## src/rtl/tnn_feature_frontend.sv

```systemverilog
// tnn_feature_frontend
//   Collects five raw feature beats per sample frame and quantizes each one to
//   a 3-bit level. The five levels are presented to an external combinational
//   classifier core. After CLS_LAT cycles the core's decision is captured and
//   offered on a valid/ready result port. Malformed frames are dropped and
//   flagged with a one-cycle err_pulse.
//
// Ports
//   clk, rst_n               clock, synchronous active-low reset
//   s_valid/s_ready/s_data/s_last
//                            raw feature stream (one beat per transfer)
//   input_a..input_e         quantized features driven to the classifier
//   cgp_out                  classifier decision (combinational from input_a..e)
//   m_valid/m_ready/m_class  captured decision, valid/ready handshake
//   frame_cnt                completed-result counter, wraps at 16 bits
//   err_pulse                one-cycle pulse per dropped malformed frame
module tnn_feature_frontend #(
    parameter int FEAT_W  = 8,
    parameter int CLS_LAT = 1
) (
    input  logic              clk,
    input  logic              rst_n,
    input  logic              s_valid,
    output logic              s_ready,
    input  logic [FEAT_W-1:0] s_data,
    input  logic              s_last,
    output logic [2:0]        input_a,
    output logic [2:0]        input_b,
    output logic [2:0]        input_c,
    output logic [2:0]        input_d,
    output logic [2:0]        input_e,
    input  logic              cgp_out,
    output logic              m_valid,
    input  logic              m_ready,
    output logic              m_class,
    output logic [15:0]       frame_cnt,
    output logic              err_pulse
);

    typedef enum logic [1:0] {
        COLLECT = 2'd0,
        EVAL    = 2'd1,
        HOLD    = 2'd2,
        RESYNC  = 2'd3
    } state_t;

    // Rounding offset: half of one quantization step.
    localparam logic [FEAT_W:0] RND = {{FEAT_W{1'b0}}, 1'b1} << (FEAT_W - 4);

    state_t          state, state_nxt;
    logic [2:0]      idx;
    logic [3:0]      lat_cnt;
    logic [3:0][2:0] shadow;

    logic [FEAT_W:0] q_sum;
    logic [FEAT_W:0] q_shift;
    logic [2:0]      q;
    logic            xfer;
    logic            eval_done;
    logic            load_feat;
    logic            err_nxt;

    // Quantizer: sum kept one bit wider so the rounding add cannot overflow;
    // anything that lands above level 7 saturates.
    assign q_sum   = {1'b0, s_data} + RND;
    assign q_shift = q_sum >> (FEAT_W - 3);
    assign q       = (|q_shift[FEAT_W:3]) ? 3'd7 : q_shift[2:0];

    assign s_ready   = rst_n && ((state == COLLECT) || (state == RESYNC));
    assign m_valid   = (state == HOLD);
    assign xfer      = s_valid && s_ready;
    assign eval_done = (state == EVAL) && (lat_cnt == 4'(CLS_LAT - 1));

    always_comb begin
        state_nxt = state;
        load_feat = 1'b0;
        err_nxt   = 1'b0;
        case (state)
            COLLECT: begin
                if (xfer) begin
                    if (idx == 3'd4) begin
                        if (s_last) begin
                            load_feat = 1'b1;
                            state_nxt = EVAL;
                        end else begin
                            // Too many beats: drop and skip to the frame end.
                            err_nxt   = 1'b1;
                            state_nxt = RESYNC;
                        end
                    end else if (s_last) begin
                        err_nxt = 1'b1;
                    end
                end
            end
            EVAL: begin
                if (eval_done) state_nxt = HOLD;
            end
            HOLD: begin
                if (m_ready) state_nxt = COLLECT;
            end
            RESYNC: begin
                if (xfer && s_last) state_nxt = COLLECT;
            end
            default: state_nxt = COLLECT;
        endcase
    end

    always_ff @(posedge clk) begin
        if (!rst_n) begin
            state     <= COLLECT;
            idx       <= 3'd0;
            lat_cnt   <= 4'd0;
            shadow    <= '0;
            input_a   <= 3'd0;
            input_b   <= 3'd0;
            input_c   <= 3'd0;
            input_d   <= 3'd0;
            input_e   <= 3'd0;
            m_class   <= 1'b0;
            frame_cnt <= 16'd0;
            err_pulse <= 1'b0;
        end else begin
            state     <= state_nxt;
            err_pulse <= err_nxt;

            if ((state == COLLECT) && xfer) begin
                // Index restarts on any frame end, good or bad.
                idx <= ((idx == 3'd4) || s_last) ? 3'd0 : idx + 3'd1;
                if (idx != 3'd4) shadow[idx[1:0]] <= q;
            end

            // Fifth level bypasses the shadow so all five load on one edge.
            if (load_feat) begin
                input_a <= shadow[0];
                input_b <= shadow[1];
                input_c <= shadow[2];
                input_d <= shadow[3];
                input_e <= q;
            end

            lat_cnt <= (state == EVAL) ? lat_cnt + 4'd1 : 4'd0;

            if (eval_done) m_class <= cgp_out;

            if ((state == HOLD) && m_ready) frame_cnt <= frame_cnt + 16'd1;
        end
    end

endmodule

```

## config.mk

```make
export PLATFORM = asap7
export DESIGN_NAME = tnn_feature_frontend
export DESIGN_NICKNAME = d
export VERILOG_FILES = /design/src/rtl/tnn_feature_frontend.sv
export SDC_FILE = /design/constraint.sdc
export NUM_CORES = 1
export LEC_CHECK = 0
export ABC_CLOCK_PERIOD_IN_PS = 260
export BUFFER_PORTS_ARGS = -buffer_cell BUFx2_ASAP7_75t_R
export CORE_AREA = 3 3 15.1 15.3
export CORNER = BC
export CTS_CLUSTER_DIAMETER = 8
export CTS_CLUSTER_SIZE = 20
export DETAILED_ROUTE_END_ITERATION = 6
export DIE_AREA = 0 0 18.1 18.3
export GPL_ROUTABILITY_DRIVEN = 0
export PLACE_DENSITY = 0.51
export SLEW_MARGIN = 10
export SYNTH_ARGS = -nofsm -noshare
export SYNTH_HDL_FRONTEND = slang
export SYNTH_SLANG_ARGS = --single-unit
```

## constraint.sdc

```tcl
# times in ps, capacitances in fF
create_clock -name clk -period 260 [get_ports clk]
set_clock_uncertainty 5 [all_clocks]
set_input_delay 52 -clock clk [delete_from_list [all_inputs] [get_ports clk]]
set_output_delay 52 -clock clk [all_outputs]
set_load 3 [all_outputs]
```

==> impl_metrics.ini, run 1 <==
[clock_tree]
root_buffer = BUFx4
clk_pin_slew_ps = 23
cts_hold_buf = 0
clk_latency_ps = 46
postCtsSetupBuffers = 0
cts_resized = 0
cts.htree.levels = 2
cts_tree = built
clock_path_buffers = 2
numCtsBuffers = 5
clock-sinks = 54

[route]
drt_iter0_drc = 83
dr.pass1.iters = 4
wl_per_cell_um = 1.75
avgViaCountPerCell = 5.77
vias = 2314
wirelength_um = 702
drc = 0
antenna_left = 0

[placed_design]
dp_hpwl_um = 548
place_inst = 393
dp_slack_ps = 34.0
portBuffers = 44

[sta]
setup_slack_ps = 38.6
finalCriticalPeriod_ps = 221
timing.final.crit_share_pct = 85.1
fin_tns_setup_ps = 0
slew_viol_final = 0
setup_viol = 0
slew-limit-headroom_pct = 70.1
timing.fmax_ghz = 4.52
timing.final.hold_violations = 0
grt_setup_unrepaired = no
worstMarginPinSlew_ps = 95.7

[synth]
synth_seq_cells = 54
synth_cell_types = 30
yosysSeqAreaShare_pct = 43.9
syn_nets = 285
synth_cells = 271
postSynthAreaPerCell_um2 = 0.132
yosysWarnings = 1
synth_area_um2 = 35.9

[worst_setup_path]
critPathArrivalTime_ps = 164
critical_path.max_stage_delay_ps = 59
crit_required_ps = 203
cp.buffers_inverters = 2
cp-end-kind = primary output
cp_cell_sequence = INVx1, AND2x2, BUFx2
cp_num_cells = 3
crit_slowest_cell = DFFHQNx1
critPathKind = reg2out
r2r_cells = 5
start_kind = register
crit_family = flip-flops
path_max_fanout = 10

[global_routing]
grt_pass1_wl_um = 1090
grt_max_degree = 46
grt_usage_pct = 2.56
grt_pass1_vias = 2104
grt-ovfl-total = 0

[finish]
area_delta_synth_final_pct = 16.1
antenna_cells = 0
drive_gt1_share_pct = 39.0
layout.cells.non_filler = 401
fin_nets = 326

[die]
fp.dieArea_um2 = 331
die_x_um = 18.1
rows = 44
initial_core_util_pct = 25.1
pin_count = 49
coreArea_um2 = 143
dieHeight_um = 18.3

[pwr]
p_leak_nw = 26.4
p_per_area_nw_per_um2 = 12600
vdd.ir_drop.worst_mv = 2.82

[hold_path]
hp-class = in2reg
hold_depth = 2

[flow_run]
cap_violations = 0

[run_status]
status = completed
synthesized netlist by cell type, drive strengths merged:
cell    number  area share [%]
OA211       31              10
AND4         5             1.4
AO32         1            0.32
OR5          5             1.6
NOR2         3            0.73
OR4          3            0.85
OA21         7             2.0
AND2        10             2.4
NOR3         4             1.8
OR3         11             2.9
AOI22        1            0.41
OR2          7             1.7
NAND3        3             1.3
AOI211       2            0.97
BUF         16             3.9
INV         43             5.2
AOI21        1            0.32
DFFHQN      54              44
NAND2       31             7.6
AO21         6             1.5
OAI22        1            0.41
OAI21        9             2.9
XNOR2        3             1.3
XOR2         2            0.89
AND3        11             2.7
AND5         1            0.81
registers in the layout (all words and copies together) (netlist names):
| signal | cells |
|---|---|
| err_pulse | 1 |
| input_a | 3 |
| input_e | 3 |
| idx | 3 |
| state | 2 |
| input_d | 3 |
| input_c | 3 |
| m_class | 1 |
| frame_cnt | 16 |
| shadow | 12 |
| lat_cnt | 4 |
| input_b | 3 |
area by class of cell:
type | count | area [um^2]
well taps | 88 | 2.57
clock inverters | 2 | 0.204
fillers | 653 | 101
clock buffers | 6 | 0.627
inverters | 43 | 1.88
repair buffers | 50 | 3.79
flip-flops and latches | 54 | 15.7
multi-input cells | 158 | 16.9
metal layers:
| metal | wire, um | GRT usage [%] |
|---|---|---|
| M2 | 284 | 5.33 |
| M3 | 288 | 4.23 |
| M4 | 97 | 2.16 |
| M5 | 32 | 1.01 |
| M6 | 0 | 0 |
| M7 | 0 | 0 |
worst paths after layout:
path | from | to | slack (ps)
max | state[1] | m_valid | 39
min | rst_n | frame_cnt[6] | 17
max reg2reg | frame_cnt[1] | frame_cnt[15] | 42
min reg2reg | frame_cnt[10] | frame_cnt[10] | 35
per-stage QoR:
stage	area, um^2	hold WS, ps	utilization (%)	total power [W]
4_1_cts	41.7	16.8	29.1	0.000530
3_5_place_dp	40.8	35.0	28.5	0.000367
5_1_grt	41.7	16.3	29.1	0.000540
2_1_floorplan	35.9	32.2	-	0.000359
3_3_place_gp	40.8	34.1	28.5	0.000367
6_report	41.7	16.8	29.1	0.000525
placed cells by master (no fill, tap or decap), types with 4 or more instances in the layout:
cell / instances
OA211x2: 31
OR3x1: 8
OA21x2: 7
AO21x1: 6
OR2x2: 7
DFFHQNx1: 54
INVx1: 43
BUFx3: 5
NAND2x1: 31
OR5x1: 5
AND2x2: 10
BUFx2: 44
AND4x1: 5
BUFx4: 5
OAI21x1: 9
NOR3x1: 4
AND3x1: 11
power breakdown:
| part | leakage (nW) | internal (W) | total (W) | switching (W) |
|---|---|---|---|---|
| clock | 0.631 | 0.0000626 | 0.000171 | 0.000109 |
| sequential | 8.90 | 0.000316 | 0.000319 | 0.00000326 |
| combinational | 16.9 | 0.0000150 | 0.0000348 | 0.0000197 |
| total | 26.4 | 0.000393 | 0.000525 | 0.000132 |
cells by family (layout without fill, tap and decap cells):
group | Yosys count | in the layout | share of synthesized area, %
buffers and inverters | 59 | 101 | 9.18
AO/OA/AOI/OAI | 59 | 59 | 18.9
AND/OR/NAND/NOR | 94 | 94 | 25.8
XOR/XNOR | 5 | 5 | 2.23
flip-flops | 54 | 54 | 43.9
(Power assumes the default switching activity.)
==> inputs of run 2 (changes only) <==
--- a/config.mk
+++ b/config.mk
@@ -7,14 +7,14 @@
 export LEC_CHECK = 0
 export ABC_CLOCK_PERIOD_IN_PS = 260
 export BUFFER_PORTS_ARGS = -buffer_cell BUFx2_ASAP7_75t_R
-export CORE_AREA = 3 3 15.1 15.3
+export CORE_AREA = 3 3 20.1 11.8
 export CORNER = BC
 export CTS_CLUSTER_DIAMETER = 8
 export CTS_CLUSTER_SIZE = 20
 export DETAILED_ROUTE_END_ITERATION = 6
-export DIE_AREA = 0 0 18.1 18.3
+export DIE_AREA = 0 0 23.1 14.8
 export GPL_ROUTABILITY_DRIVEN = 0
-export PLACE_DENSITY = 0.51
+export PLACE_DENSITY = 0.5
 export SLEW_MARGIN = 10
 export SYNTH_ARGS = -nofsm -noshare
 export SYNTH_HDL_FRONTEND = slang
==> run 2 against run 1 <==
Net effect: die area increased by 3.2%; first-iteration DRC count grew 17%; global-route usage about the same; register-to-register slack about the same; sequential cell count unchanged; largest cell class unchanged.
==> impl_metrics.ini, run 2 (synthesis gave the netlist of run 1 again) <==
[global_routing]
grt_pass1_wl_um = 1110
m2_usage_pct = 5.24
busiest_layer = M2
grt_pass1_vias = 2182
grt_use_m3_pct = 4.87
grt_max_degree = 50
gr-usage-m4_pct = 0.947
grt-ovfl-total = 0
grt_usage_pct = 2.56

[finish]
finalInstanceArea_um2 = 40.8
fillers = 650
fin_util_pct = 28.6
reg.largest.list = frame_cnt: 16 flops, shadow: 12 flops, lat_cnt: 4 flops
antenna_cells = 0
mostFrequentLayoutCell = DFFHQNx1
largest_register = frame_cnt
mostFrequentLayoutCells = 54 x DFFHQNx1, 45 x BUFx2, 43 x INVx1, 31 x NAND2x1, 31 x OA211x2
multi_input_area_um2 = 16.9
fin_nets = 324
seq_area_um2 = 15.7
largest_register_ffs = 16
area_delta_synth_final_pct = 13.6
drive_gt1_share_pct = 38.6

[worst_setup_path]
path_max_fanout = 10
cp_cell_sequence = INVx1, AND2x2, BUFx2
crit_family = flip-flops
crit_required_ps = 203
start_kind = register
crit_slowest_cell = DFFHQNx1
critPathArrivalTime_ps = 165
critical_path.max_stage_delay_ps = 60
cp.buffers_inverters = 2
critPathKind = reg2out
cp-end-kind = primary output

[die]
rows = 31
pin_count = 49
coreArea_um2 = 143
fp.dieArea_um2 = 342
initial_core_util_pct = 25.1
dieHeight_um = 14.8
die_x_um = 23.1

[sta]
fin_tns_setup_ps = 0
timing.fmax_ghz = 4.51
finalCriticalPeriod_ps = 222
timing.final.crit_share_pct = 85.3
slew-limit-headroom_pct = 70.9
timing.final.hold_violations = 0
slew_viol_final = 0
grt_setup_unrepaired = no
worstMarginPinSlew_ps = 93.0
setup_viol = 0

[flow_run]
cap_violations = 0

[route]
drc = 0
dr.pass1.iters = 4
vias = 2327
wirelength_um = 712
drt_iter0_drc = 97
antenna_left = 0
avgViaCountPerCell = 6.24
wl_per_cell_um = 1.91

[clock_tree]
postCtsSetupBuffers = 0
clock-sinks = 54
cts_tree = built
clk_pin_slew_ps = 22
clock_path_buffers = 2
clk_latency_ps = 45
root_buffer = BUFx4
cts.htree.levels = 2
cts_resized = 0
cts_hold_buf = 0
numCtsBuffers = 5

[pwr]
p_leak_nw = 26.2
vdd.ir_drop.worst_mv = 2.32
p_total_w = 0.000541
p_per_area_nw_per_um2 = 13300

[run_status]
status = completed

[placed_design]
dp_hpwl_um = 535
post_dp_cell_area_um2 = 39.8
portBuffers = 44

[hold_path]
hp-class = in2reg
==> run 2: layout make-up <==
type | count | area share, %
inverters | 43 | 4.61
flip-flops and latches | 54 | 38.6
repair buffers | 48 | 8.72
clock buffers | 8 | 2.29
multi-input cells | 158 | 41.3
well taps | 62 | 4.43
==> run 2: worst paths after layout <==
check,to,slack [ps],cells after the start,start
worst min-delay path,state[1],20,3,m_ready
worst min register to register,frame_cnt[10],35,1,frame_cnt[10]
worst max register to register,frame_cnt[8],42,5,state[0]
worst max-delay path,m_valid,38,3,state[1]
==> run 2: worst reg2reg max path, delay by kind of cell (launching register included) <==
family / cells / stage delay, ps
buffers and inverters: 2 / 54
DFF: 1 / 55
AOI/OAI and AO/OA: 1 / 7
and+or+nand+nor: 2 / 88
==> run 2: where the power goes <==
group | internal (W) | total [W] | switching [W]
logic | 0.0000150 | 0.0000350 | 0.0000200
registers | 0.000315 | 0.000319 | 0.00000335
clock network | 0.0000866 | 0.000187 | 0.000100
total | 0.000417 | 0.000541 | 0.000124
==> run 2: layer usage <==
layer / wire [um] / vias up / part of all wire, %
M3: 317 / 70 / 45
M4: 38 / 42 / 5.3
M7: 0 / - / 0
M2: 295 / 1225 / 41
M1: - / 990 / -
M5: 60 / 0 / 8.4
M6: 0 / 0 / 0
==> run 2: per-stage QoR <==
step	instances	hold slack (ps)	setup slack (ps)
4_1_cts	373	18.6	37.6
6_report	373	19.8	38.2
2_1_floorplan	271	32.2	62.7
3_3_place_gp	365	35.4	38.6
3_5_place_dp	365	35.2	37.9
5_1_grt	373	18.5	33.0
==> inputs of run 3 (changes only) <==
--- a/config.mk
+++ b/config.mk
@@ -6,7 +6,7 @@
 export NUM_CORES = 1
 export LEC_CHECK = 0
 export ABC_CLOCK_PERIOD_IN_PS = 260
-export BUFFER_PORTS_ARGS = -buffer_cell BUFx2_ASAP7_75t_R
+export BUFFER_PORTS_ARGS = -buffer_cell BUFx3_ASAP7_75t_R
 export CORE_AREA = 3 3 20.1 11.8
 export CORNER = BC
 export CTS_CLUSTER_DIAMETER = 8
==> run 3 against run 2 <==
Net effect: fmax is essentially flat; non-clock buffer count is 1 higher; wire length grew 2.9%; via count up 2.4%; final area up 1.8%; die area unchanged; combinational power increased by 5%; critical endpoint is now frame_cnt[8]; cell count is 0.27% higher; sequential power about the same.
==> impl_metrics.ini, run 3 (synthesis gave the netlist of run 1 again) <==
[die]
initial_core_util_pct = 25.1
coreArea_um2 = 143
die_x_um = 23.1
dieHeight_um = 14.8
rows = 31
pin_count = 49
fp.dieArea_um2 = 342

[worst_setup_path]
r2r_start = state[0]
critical_path.max_stage_delay_ps = 55
critPathKind = reg2reg
cp_cell_sequence = INVx1, OR5x1, BUFx3, OR5x1, OAI21x1
start_kind = register
crit_slowest_cell = DFFHQNx1
path_max_fanout = 8
crit_required_ps = 290
crit_start = state[0]
path_common_cell = OR5x1
critPathArrivalTime_ps = 252
cp-end-kind = register

[finish]
largest_register = frame_cnt
drive_gt1_share_pct = 38.8
antenna_cells = 0
mostFrequentLayoutCell = DFFHQNx1
largest_register_ffs = 16
area_delta_synth_final_pct = 15.6
multi_input_area_um2 = 16.9
fin_nets = 325
reg.largest.list = frame_cnt: 16 flops, shadow: 12 flops, lat_cnt: 4 flops
seq_area_um2 = 15.7
fillers = 655
mostFrequentLayoutCells = 54 x DFFHQNx1, 48 x BUFx3, 43 x INVx1, 31 x NAND2x1, 31 x OA211x2

[sta]
timing.final.crit_share_pct = 85.2
worst_hold_slack_ps = 19.2
timing.final.hold_violations = 0
slew_viol_final = 0
finalCriticalPeriod_ps = 222
timing.fmax_ghz = 4.51
worstMarginPinSlew_ps = 82.3
setup_viol = 0
grt_setup_unrepaired = no
slew-limit-headroom_pct = 74.3
fin_tns_setup_ps = 0

[route]
drt_iter0_drc = 60
drc = 0
dr.pass1.iters = 6
avgViaCountPerCell = 6.37
vias = 2384
antenna_left = 0
wirelength_um = 733
wl_per_cell_um = 1.96

[global_routing]
grt-ovfl-total = 0
grt_max_degree = 50
grt_pass1_vias = 2355
grt_usage_pct = 2.67
grt_pass1_wl_um = 1170

[clock_tree]
numCtsBuffers = 5
clk_latency_ps = 45
root_buffer = BUFx4
clock-sinks = 54
cts.htree.levels = 2
cts_resized = 0
clock_path_buffers = 2
cts_tree = built
cts_hold_buf = 0
clk_pin_slew_ps = 22
postCtsSetupBuffers = 0

[pwr]
p_leak_nw = 27.7
vdd.ir_drop.worst_mv = 2.33
p_per_area_nw_per_um2 = 12800

[placed_design]
portBuffers = 44
dp_hpwl_um = 571

[hold_path]
hp-class = in2reg
hold_start = m_ready

[run_status]
status = completed

[flow_run]
cap_violations = 0
## run 3: cell type report
cell class | instances | area share (%)
sequential | 54 | 37.9
timing repair buffer | 49 | 10.5
tap | 62 | 4.36
inverter | 43 | 4.53
clock buffer | 8 | 2.07
multi-input combinational | 158 | 40.6
## run 3: worst max-delay path, delay by kind of cell (launching register included)
kind | cells | cell delay, ps
AOI/OAI and AO/OA | 1 | 7
buffers and inverters | 2 | 51
DFF | 1 | 55
and+or+nand+nor | 2 | 92
## run 3: final timing paths
check | end | slack [ps] | depth (start not counted)
setup / recovery | frame_cnt[8] | 38 | 5
setup reg to reg | frame_cnt[8] | 38 | 5
hold reg to reg | frame_cnt[10] | 35 | 1
hold / removal | state[1] | 19 | 3
## run 3: where the power goes
part	internal, W	leakage (nW)	switching [W]
Clock	0.0000743	0.641	0.0000993
Sequential	0.000315	8.90	0.00000333
Combinational	0.0000165	18.1	0.0000201
## run 3: through the flow
stage | total power [W] | worst slack, ps | cells | instance area, um^2 | util, %
2_1_floorplan | 0.000359 | 62.7 | 271 | 35.9 | -
3_3_place_gp | 0.000368 | 40.2 | 366 | 40.6 | 28.5
3_5_place_dp | 0.000369 | 37.8 | 366 | 40.6 | 28.5
4_1_cts | 0.000533 | 38.5 | 374 | 41.5 | 29.1
5_1_grt | 0.000542 | 30.1 | 374 | 41.5 | 29.1
6_report | 0.000529 | 38.4 | 374 | 41.5 | 29.1
## run 3: per-layer routing
layer | vias up | routed length [um] | track usage [%]
M1 | 992 | - | -
M2 | 1238 | 270 | 5.08
M3 | 112 | 353 | 5.50
M4 | 42 | 47 | 0.958
M5 | 0 | 62 | 1.48
M6 | 0 | 0 | 0
M7 | - | 0 | 0
